===== src/rtl/johnson_pkg.sv =====
// Shared types and the Johnson code legality / phase decode helper.
package johnson_pkg;

   typedef enum logic [1:0] {
      IDLE  = 2'd0,
      LOCK  = 2'd1,
      FAULT = 2'd2
   } state_e;

   // Widest code the decode helper accepts, and the default code width.
   localparam int unsigned MAX_N       = 32;
   localparam int unsigned DEF_N       = 8;
   localparam int unsigned DEF_PHASE_W = $clog2(2 * DEF_N);
   localparam int unsigned DEC_PHASE_W = 8;

   typedef struct packed {
      logic                   legal;
      logic [DEC_PHASE_W-1:0] phase;
   } jdec_t;

   // Decode an n-bit Johnson code (zero-extended into MAX_N bits).
   // Lower half of the ring is a run of ones from bit 0; upper half is the
   // complement, so both halves reduce to the same "low run of ones" test.
   function automatic jdec_t johnson_decode(input logic [MAX_N-1:0] code,
                                            input int unsigned       n);
      logic [MAX_N-1:0] mask;
      logic [MAX_N-1:0] v;
      logic             msb;
      jdec_t            d;
      mask    = (n >= MAX_N) ? '1 : ((MAX_N'(1) << n) - MAX_N'(1));
      msb     = |(code & (MAX_N'(1) << (n - 1)));
      v       = msb ? (~code & mask) : (code & mask);
      d.legal = ((v & (v + MAX_N'(1))) == '0);
      d.phase = msb ? (DEC_PHASE_W'(n) + DEC_PHASE_W'($countones(v)))
                    : DEC_PHASE_W'($countones(v));
      return d;
   endfunction

endpackage


===== src/rtl/johnson_code_check.sv =====
// Combinational Johnson code checker: code -> {legal, phase}.
module johnson_code_check
   import johnson_pkg::*;
#(
   parameter int unsigned N = 8
) (
   input  logic [N-1:0]             code,
   output logic                     legal_c,
   output logic [$clog2(2*N)-1:0]   phase_c
);

   localparam int unsigned PHASE_W = $clog2(2 * N);

   jdec_t dec_c;

   // Reuse the package decoder at this instance's width.
   always_comb begin
      dec_c   = johnson_decode(MAX_N'(code), N);
      legal_c = dec_c.legal;
      phase_c = PHASE_W'(dec_c.phase);
   end

endmodule


===== src/rtl/johnson_phase_decoder.sv =====
// Johnson ring consumer: decodes phase, counts revolutions, tracks lock.
module johnson_phase_decoder
   import johnson_pkg::*;
#(
   parameter int unsigned N      = 8,
   parameter int unsigned REV_W  = 8,
   parameter int unsigned RELOCK = 4
) (
   input  logic                    CLK,
   input  logic                    RESETN,
   input  logic [N-1:0]            I,
   input  logic                    CLR_ERR,
   output logic [$clog2(2*N)-1:0]  PHASE,
   output logic [2*N-1:0]          ONEHOT,
   output logic                    VALID,
   output logic                    WRAP,
   output logic [REV_W-1:0]        REVS,
   output logic                    ERR
);

   localparam int unsigned PHASE_W    = $clog2(2 * N);
   localparam int unsigned LAST_PHASE = 2 * N - 1;
   localparam int unsigned REL_W      = $clog2(RELOCK + 1);

   logic [N-1:0]       r_i;
   logic               legal_c;
   logic [PHASE_W-1:0] phase_c;

   state_e             state_q, state_n;
   logic [PHASE_W-1:0] prev_q, prev_n;
   logic [REL_W-1:0]   rel_q, rel_n;
   logic [PHASE_W-1:0] phase_n;
   logic [2*N-1:0]     onehot_n;
   logic               valid_n, wrap_n, err_n, err_set;
   logic [REV_W-1:0]   revs_n;
   logic [PHASE_W-1:0] next_prev_c;
   logic               step_c, hold_c;

   // Input capture stage.
   always_ff @(posedge CLK or negedge RESETN) begin
      if (!RESETN) r_i <= '0;
      else         r_i <= I;
   end

   johnson_code_check #(.N(N)) u_check (
      .code    (r_i),
      .legal_c (legal_c),
      .phase_c (phase_c)
   );

   // Step / hold classification relative to the last legal phase.
   always_comb begin
      next_prev_c = (prev_q == PHASE_W'(LAST_PHASE)) ? '0 : prev_q + PHASE_W'(1);
      step_c      = legal_c && (phase_c == next_prev_c);
      hold_c      = legal_c && (phase_c == prev_q);
   end

   // Next-state and next-output logic.
   always_comb begin
      state_n  = state_q;
      prev_n   = legal_c ? phase_c : prev_q;
      rel_n    = rel_q;
      phase_n  = legal_c ? phase_c : PHASE;
      valid_n  = VALID;
      wrap_n   = 1'b0;
      revs_n   = REVS;
      err_set  = 1'b0;
      onehot_n = '0;

      unique case (state_q)
         IDLE: begin
            if (legal_c) begin
               state_n = LOCK;
               valid_n = 1'b1;
            end else begin
               err_set = 1'b1;
            end
         end
         LOCK: begin
            if (step_c || hold_c) begin
               valid_n = 1'b1;
               if (step_c && (phase_c == '0)) begin
                  wrap_n = 1'b1;
                  revs_n = REVS + REV_W'(1);
               end
            end else begin
               state_n = FAULT;
               valid_n = 1'b0;
               err_set = 1'b1;
               rel_n   = '0;
            end
         end
         FAULT: begin
            if (step_c) begin
               if ((rel_q + REL_W'(1)) == REL_W'(RELOCK)) begin
                  state_n = LOCK;
                  valid_n = 1'b1;
                  rel_n   = '0;
               end else begin
                  rel_n = rel_q + REL_W'(1);
               end
            end else if (hold_c) begin
               rel_n = rel_q;
            end else if (legal_c) begin
               rel_n = '0;
            end else begin
               rel_n   = '0;
               err_set = 1'b1;
            end
         end
         default: begin
            state_n = IDLE;
            valid_n = 1'b0;
         end
      endcase

      if (valid_n) onehot_n[phase_n] = 1'b1;

      // Set wins over clear.
      if (err_set)      err_n = 1'b1;
      else if (CLR_ERR) err_n = 1'b0;
      else              err_n = ERR;
   end

   // State and output registers.
   always_ff @(posedge CLK or negedge RESETN) begin
      if (!RESETN) begin
         state_q <= IDLE;
         prev_q  <= '0;
         rel_q   <= '0;
         PHASE   <= '0;
         ONEHOT  <= '0;
         VALID   <= 1'b0;
         WRAP    <= 1'b0;
         REVS    <= '0;
         ERR     <= 1'b0;
      end else begin
         state_q <= state_n;
         prev_q  <= prev_n;
         rel_q   <= rel_n;
         PHASE   <= phase_n;
         ONEHOT  <= onehot_n;
         VALID   <= valid_n;
         WRAP    <= wrap_n;
         REVS    <= revs_n;
         ERR     <= err_n;
      end
   end

endmodule


===== config.mk =====
export PLATFORM = ihp-sg13g2
export DESIGN_NAME = johnson_phase_decoder
export DESIGN_NICKNAME = d
export VERILOG_FILES = /design/src/rtl/johnson_pkg.sv /design/src/rtl/johnson_code_check.sv /design/src/rtl/johnson_phase_decoder.sv
export SDC_FILE = /design/constraint.sdc
export NUM_CORES = 1
export LEC_CHECK = 0
export ABC_CLOCK_PERIOD_IN_PS = 2090
export BUFFER_PORTS_ARGS = -buffer_cell sg13g2_buf_4
export CAP_MARGIN = 30
export CORE_UTILIZATION = 51
export DETAILED_ROUTE_END_ITERATION = 8
export PLACE_DENSITY = 0.81
export SLEW_MARGIN = 20
export SYNTH_ARGS = -nofsm -noshare
export SYNTH_HDL_FRONTEND = slang
export SYNTH_SLANG_ARGS = --single-unit

===== constraint.sdc =====
create_clock -name CLK -period 2.09 [get_ports CLK]
set_clock_uncertainty 0.1 [all_clocks]
set_input_delay 0.418 -clock CLK [delete_from_list [all_inputs] [get_ports CLK]]
set_output_delay 0.418 -clock CLK [all_outputs]
set_load 0.02 [all_outputs]

==> run_results.csv, run 1 <==
group,metric,value,unit
run_status,outcome,"finished clean",
synth,synthFlopType,"dfrbpq_1",
synth,yosysWarningCount,1,
critical_path,cpPeakStageDelay,210,ps
critical_path,worst_ep_required_time,2100,ps
sta,min_period,2078,ps
sta,hold_viol,0,
cts,clkTransAtPathRegs,50,ps
global_routing,grt_max_degree,9,
layout,fin_area,5704,sq um
layout,final_cell_count_no_fill,370,
drt,post_drt_via_cell_ratio,6.176,
synth,synth_top_cells_by_area,"dfrbpq_1 51%, xnor2_1 6.3%, a21oi_1 6.1%",
synth,syn-num-nets,289,
cts,worstSkewPairLatency,230,ps
layout,diodes,0,
synth,synth.avg_cell_area,16.62,sq um
drt,metal3RoutedLength,3493,um
layout,syn_to_final_growth,23.49,%
critical_path,crit_buf_inv,3,
min_path,min_path_type,"in -> reg",
critical_path,crit_top_cell,"buf_2",
critical_path,crit_chain,"o21ai_1 > a21oi_2 > nor4_2 > xnor2_1 > buf_2 > mux2_1 > nand2_2 > buf_2 > a221oi_1 > buf_2 > nand4_1 > xnor2_1",
floorplanning,die_height,130.2,um
sta,drv_slew,0,
drt,drtIter0Drc,134,
sta,max_slew_margin,91.16,%
synth,seq_area_frac_synth,50.91,%
critical_path,critical_path_class,"reg -> reg",
sta,finalSetupViolCount,0,
critical_path,cp_data_arrival_time,2090,ps
critical_path,critPathLaunchType,"flop",
global_routing,grt_overflow,0,
run,maxCapViolCount,0,
drt,drc_errors,0,
critical_path,crit_path_max_fanout,8,
power,ir_worst_vdd,4.311,mV
synth,yosysTopAreaCell,"dfrbpq_1",
drt,wirelength,8551,um
critical_path,cp-end-kind,"flop",
sta,hold_ws,174.9,ps
layout,nNetsFinal,383,
synth,ys_ff_latch,48,
sta,fmax,481.2,MHz
synth,synth_top_area_share,50.91,%
cts,cts-root-buf,"buf_4",
place,io_buffers,41,
drt,final_antenna_net_count,0,
drt,first_pass_iters,4,
cts,cts_hold_buf,0,
place,hpwl,6226,um
critical_path,path_delay_family,"compound AO/OA/AOI/OAI gates",
synth,yosysMostFrequentCell,"dfrbpq_1",
global_routing,grt_pass1_wl,13730,um
drt,vias,2285,
cts,cts_max_level,3,
floorplanning,fp.dieW,130.2,um
sta,fanout_violations,0,
sta,worst_slew_pin_slew,221.5,ps
sta,period_share,99.42,%
place,placed_cell_area,5322,sq um
global_routing,grt_pass1_vias,2338,
cts,clock-sinks,48,
synth,synth_cells,278,
drt,wl_metal4,416,um
floorplanning,core,8578,sq um
cts,clock_path_buffers,2,
floorplanning,taps,0,
sta,rsz0062_at_grt,"true",
global_routing,antenna_found_initial,0,
sta,setup-tns-final,0,ps
floorplanning,io_pins,42,
power,power,2.503,mW
layout,drive_gt1_share,22.70,%
floorplanning,rows,24,
synth,synth.distinct_cells,30,
synth,synth_common_cells,"48 x dfrbpq_1, 31 x a21oi_1, 29 x nand2_1",
cts,cts_made_buffers,9,
global_routing,grt.total_usage,6.954,%
synth,syn_area,4619,sq um
place,gp_congestion,0.4829,
place,dpl_worst_slack,-64.22,ps
sta,setup_slack,12.06,ps
drt,wl_metal2,4641,um
power,power.leakage,217.6,nW
drt,wl_per_cell,23.11,um
critical_path,slowest_stage,"nor4_2",
cts,cts_tree,"done",
layout,final_util,66.50,%
place,numPlacedInstances,338,
floorplanning,die-area,16940,sq um
floorplanning,start_util,53.85,%
power,powerDensity,438.7,nW/um^2
==> layer usage <==
layer	GRT usage, %	share of wire, %	vias up
Metal5	0	0	-
Metal1	-	-	1179
Metal3	10.18	41	66
Metal2	18.12	54	1040
Metal4	0.6333	4.9	0
==> area by class of cell <==
cell class              count  area (sq um)
repair buffers             95          1038
clock buffers               9         130.6
inverters                  15         81.65
fillers                   417          2874
flip-flops and latches     48          2359
multi-input cells         203          2096
==> worst register-to-register path: stages (launching register included) <==
cell and delay (ps):
dfrbpq_2 200, o21ai_1 170, a21oi_2 110, nor4_2 210, xnor2_1 140, buf_2 110, mux2_1 150, nand2_2 60
buf_2 90, a221oi_1 190, buf_2 170, nand4_1 130, xnor2_1 120
==> cells by family (layout without fill, tap and decap cells) <==
| logic type | count (synthesis) | after routing | synth area share [%] |
|---|---|---|---|
| and+or+nand+nor | 109 | 109 | 20.74 |
| AOI/OAI and AO/OA | 63 | 63 | 13.59 |
| DFF | 48 | 48 | 50.91 |
| buffers and inverters | 27 | 119 | 4.399 |
| xor gates and xnor gates | 23 | 23 | 7.227 |
| muxes | 8 | 8 | 3.142 |
==> cell usage in the layout, fill, tap and decap left out, types with 2 or more instances in the layout <==
cell and n:
buf_4 53, a21oi_1 29, nor2_1 22, or4_1 2
xnor2_1 20, nor3_1 2, dfrbpq_2 4, nor4_1 4
nand2b_1 5, or2_1 6, a221oi_1 7, nand2_1 27
a21oi_2 2, nand2_2 3, mux2_2 3, and2_1 5
inv_1 15, nand3_1 12, buf_1 35, o21ai_1 17
mux2_1 5, a22oi_1 6, or3_1 3, nor2b_1 8
a21o_1 2, dfrbpq_1 44, xor2_1 3, buf_2 16
nand4_1 4
==> state kept, by name, indices dropped and copies added, names as in the netlist <==
signal,count
VALID,1
state_q,2
WRAP,1
ERR,1
ONEHOT,16
rel_q,3
r_i,8
prev_q,4
REVS,8
PHASE,4
==> path summary, 6_finish.rpt <==
kind                       slack, ps       end  cells after the start     from
max                               10   REVS[7]                     12   r_i[0]
min                              170    r_i[5]                      1     I[5]
max reg2reg                       10   REVS[7]                     12   r_i[0]
min reg2reg                      170   REVS[7]                      1  REVS[7]
max in group asynchronous       1040   REVS[4]                      3   RESETN
min in group asynchronous        300  PHASE[0]                      1   RESETN
==> repair_timing <==
item	4_1_cts	5_1_grt
endpoints found under the setup margin	22	31
setup buffers	5	19
gates resized for setup	1	26
pin swaps	3	22
gates cloned	0	0
==> power breakdown <==
group          internal [mW]  switching [mW]
clock network          0.158           0.193
logic                  0.301           0.377
registers               1.40          0.0708
No activity file was read; power rests on OpenSTA's default activity.
==> inputs of run 2 (changes only) <==
RECOVER_POWER = 50   (was unset)
==> run_results.csv, run 2 (synthesis gave the netlist of run 1 again) <==
group,metric,value,unit
drt,first_pass_iters,4,
layout,top_register,"ONEHOT",
cts,worstSkewPairLatency,230,ps
drt,metal3RoutedLength,3432,um
floorplanning,die_height,130.2,um
drt,wl_metal4,484,um
global_routing,grt.total_usage,6.954,%
cts,cts_made_buffers,9,
sta,fmax,482.5,MHz
sta,finalSetupViolCount,0,
critical_path,cp_data_arrival_time,2080,ps
critical_path,crit_chain,"o21ai_1 > a21oi_2 > nor4_2 > xnor2_1 > buf_2 > mux2_1 > nand2_2 > buf_2 > a221oi_1 > buf_2 > nand4_1 > xnor2_1",
cts,clock-sinks,48,
drt,vias,2282,
layout,fillers,427,
sta,period_share,99.17,%
cts,cts_max_level,3,
run_status,outcome,"finished clean",
sta,drv_slew,0,
drt,wl_metal2,4583,um
floorplanning,rows,24,
place,gp_congestion,0.4829,
layout,register_area,2359,sq um
drt,drc_errors,0,
sta,worst_slew_pin_slew,220.8,ps
drt,wirelength,8528,um
layout,drive_gt1_share,16.76,%
sta,rsz0062_at_grt,"true",
critical_path,cp-end-kind,"flop",
drt,post_drt_via_cell_ratio,6.168,
drt,final_antenna_net_count,0,
min_path,min_path_type,"reg -> reg",
critical_path,critPathLaunchType,"flop",
critical_path,critical_path_class,"reg -> reg",
floorplanning,io_pins,42,
sta,min_period,2073,ps
sta,setup_slack,17.27,ps
sta,max_slew_margin,91.20,%
place,numPlacedInstances,338,
global_routing,antenna_found_initial,0,
run,maxCapViolCount,0,
place,dpl_worst_slack,-64.22,ps
sta,setup-tns-final,0,ps
global_routing,grt_overflow,0,
global_routing,grt_pass1_wl,13730,um
critical_path,crit_path_max_fanout,8,
drt,wl_per_cell,23.05,um
layout,final_cell_mix,"49 x buf_1, 44 x dfrbpq_1, 31 x buf_4",
global_routing,grt_max_degree,9,
cts,cts-root-buf,"buf_4",
layout,syn_to_final_growth,21.29,%
critical_path,worst_ep_required_time,2090,ps
cts,cts_tree,"done",
place,hpwl,6226,um
layout,top_regs,"ONEHOT x16, REVS x8, r_i x8",
floorplanning,fp.dieW,130.2,um
floorplanning,core,8578,sq um
layout,final_common_cell,"buf_1",
critical_path,crit_top_cell,"buf_2",
drt,drtIter0Drc,128,
layout,multi_input_area,2096,sq um
floorplanning,start_util,53.85,%
layout,final_cell_count_no_fill,370,
critical_path,cpPeakStageDelay,210,ps
layout,largest_reg_flops,16,
cts,clock_path_buffers,2,
cts,cts_hold_buf,0,
layout,diodes,0,
floorplanning,taps,0,
power,powerDensity,441.7,nW/um^2
power,ir_worst_vdd,4.313,mV
drt,highest_layer,"Metal5",
sta,hold_viol,0,
place,io_buffers,41,
critical_path,slowest_stage,"nor4_2",
critical_path,crit_buf_inv,3,
floorplanning,die-area,16940,sq um
sta,fanout_violations,0,
critical_path,path_delay_family,"compound AO/OA/AOI/OAI gates",
global_routing,grt_pass1_vias,2338,
layout,nNetsFinal,383,
cts,clkTransAtPathRegs,40,ps
power,power.leakage,218.7,nW
run 2: timing repair:
action / 4_1_cts / 5_1_grt
pin swaps: 3 / 22
gates cloned: 0 / 0
setup buffers: 5 / 19
endpoints found under the setup margin: 22 / 31
hold endpoints to repair: 0 / 0
resized for setup: 1 / 26
run 2: worst register-to-register path: cells and delay by family, from the launching register on:
family | cells | stage delay (ps)
AO/OA/AOI/OAI | 3 | 470
XOR/XNOR | 2 | 260
buffers and inverters | 3 | 370
flip-flops | 1 | 200
multiplexers | 1 | 150
AND/OR/NAND/NOR | 3 | 400
run 2: layout make-up:
class	instances	area share (%)
clock buffers	9	2.332
inverters	15	1.457
repair buffers	95	16.71
multi-input cells	203	37.40
flip-flops and latches	48	42.10
run 2: path summary, 6_finish.rpt:
path / slack, ps / from / endpoint / depth (start not counted)
min in group asynchronous: 420 / RESETN / PHASE[0] / 1
max in group asynchronous: 920 / RESETN / REVS[7] / 3
setup reg to reg: 20 / r_i[0] / REVS[7] / 12
hold / removal: 180 / REVS[7] / REVS[7] / 1
setup / recovery: 20 / r_i[0] / REVS[7] / 12
hold reg to reg: 180 / REVS[7] / REVS[7] / 1
run 2: routing by layer:
| layer | vias to the layer above | global-route usage (%) |
|---|---|---|
| Metal5 | - | 0 |
| Metal4 | 4 | 0.6333 |
| Metal3 | 63 | 10.18 |
| Metal2 | 1036 | 18.12 |
| Metal1 | 1179 | - |
run 2: metrics by stage:
step	instance area [sq um]	power, mW	hold WS (ps)	util [%]
2_1_floorplan	4619	1.874	150.5	-
3_3_place_gp	5322	2.093	163.5	62.03
3_5_place_dp	5322	2.108	167.4	62.03
4_1_cts	5501	2.458	167.7	64.13
5_1_grt	5603	2.596	192.3	65.31
6_report	5603	2.475	177.7	65.31
run 2: report_power, final:
group	switching [mW]	total [mW]	internal (mW)
clock network	0.190	0.348	0.158
logic	0.376	0.656	0.280
registers	0.0685	1.47	1.40
total	0.634	2.47	1.84
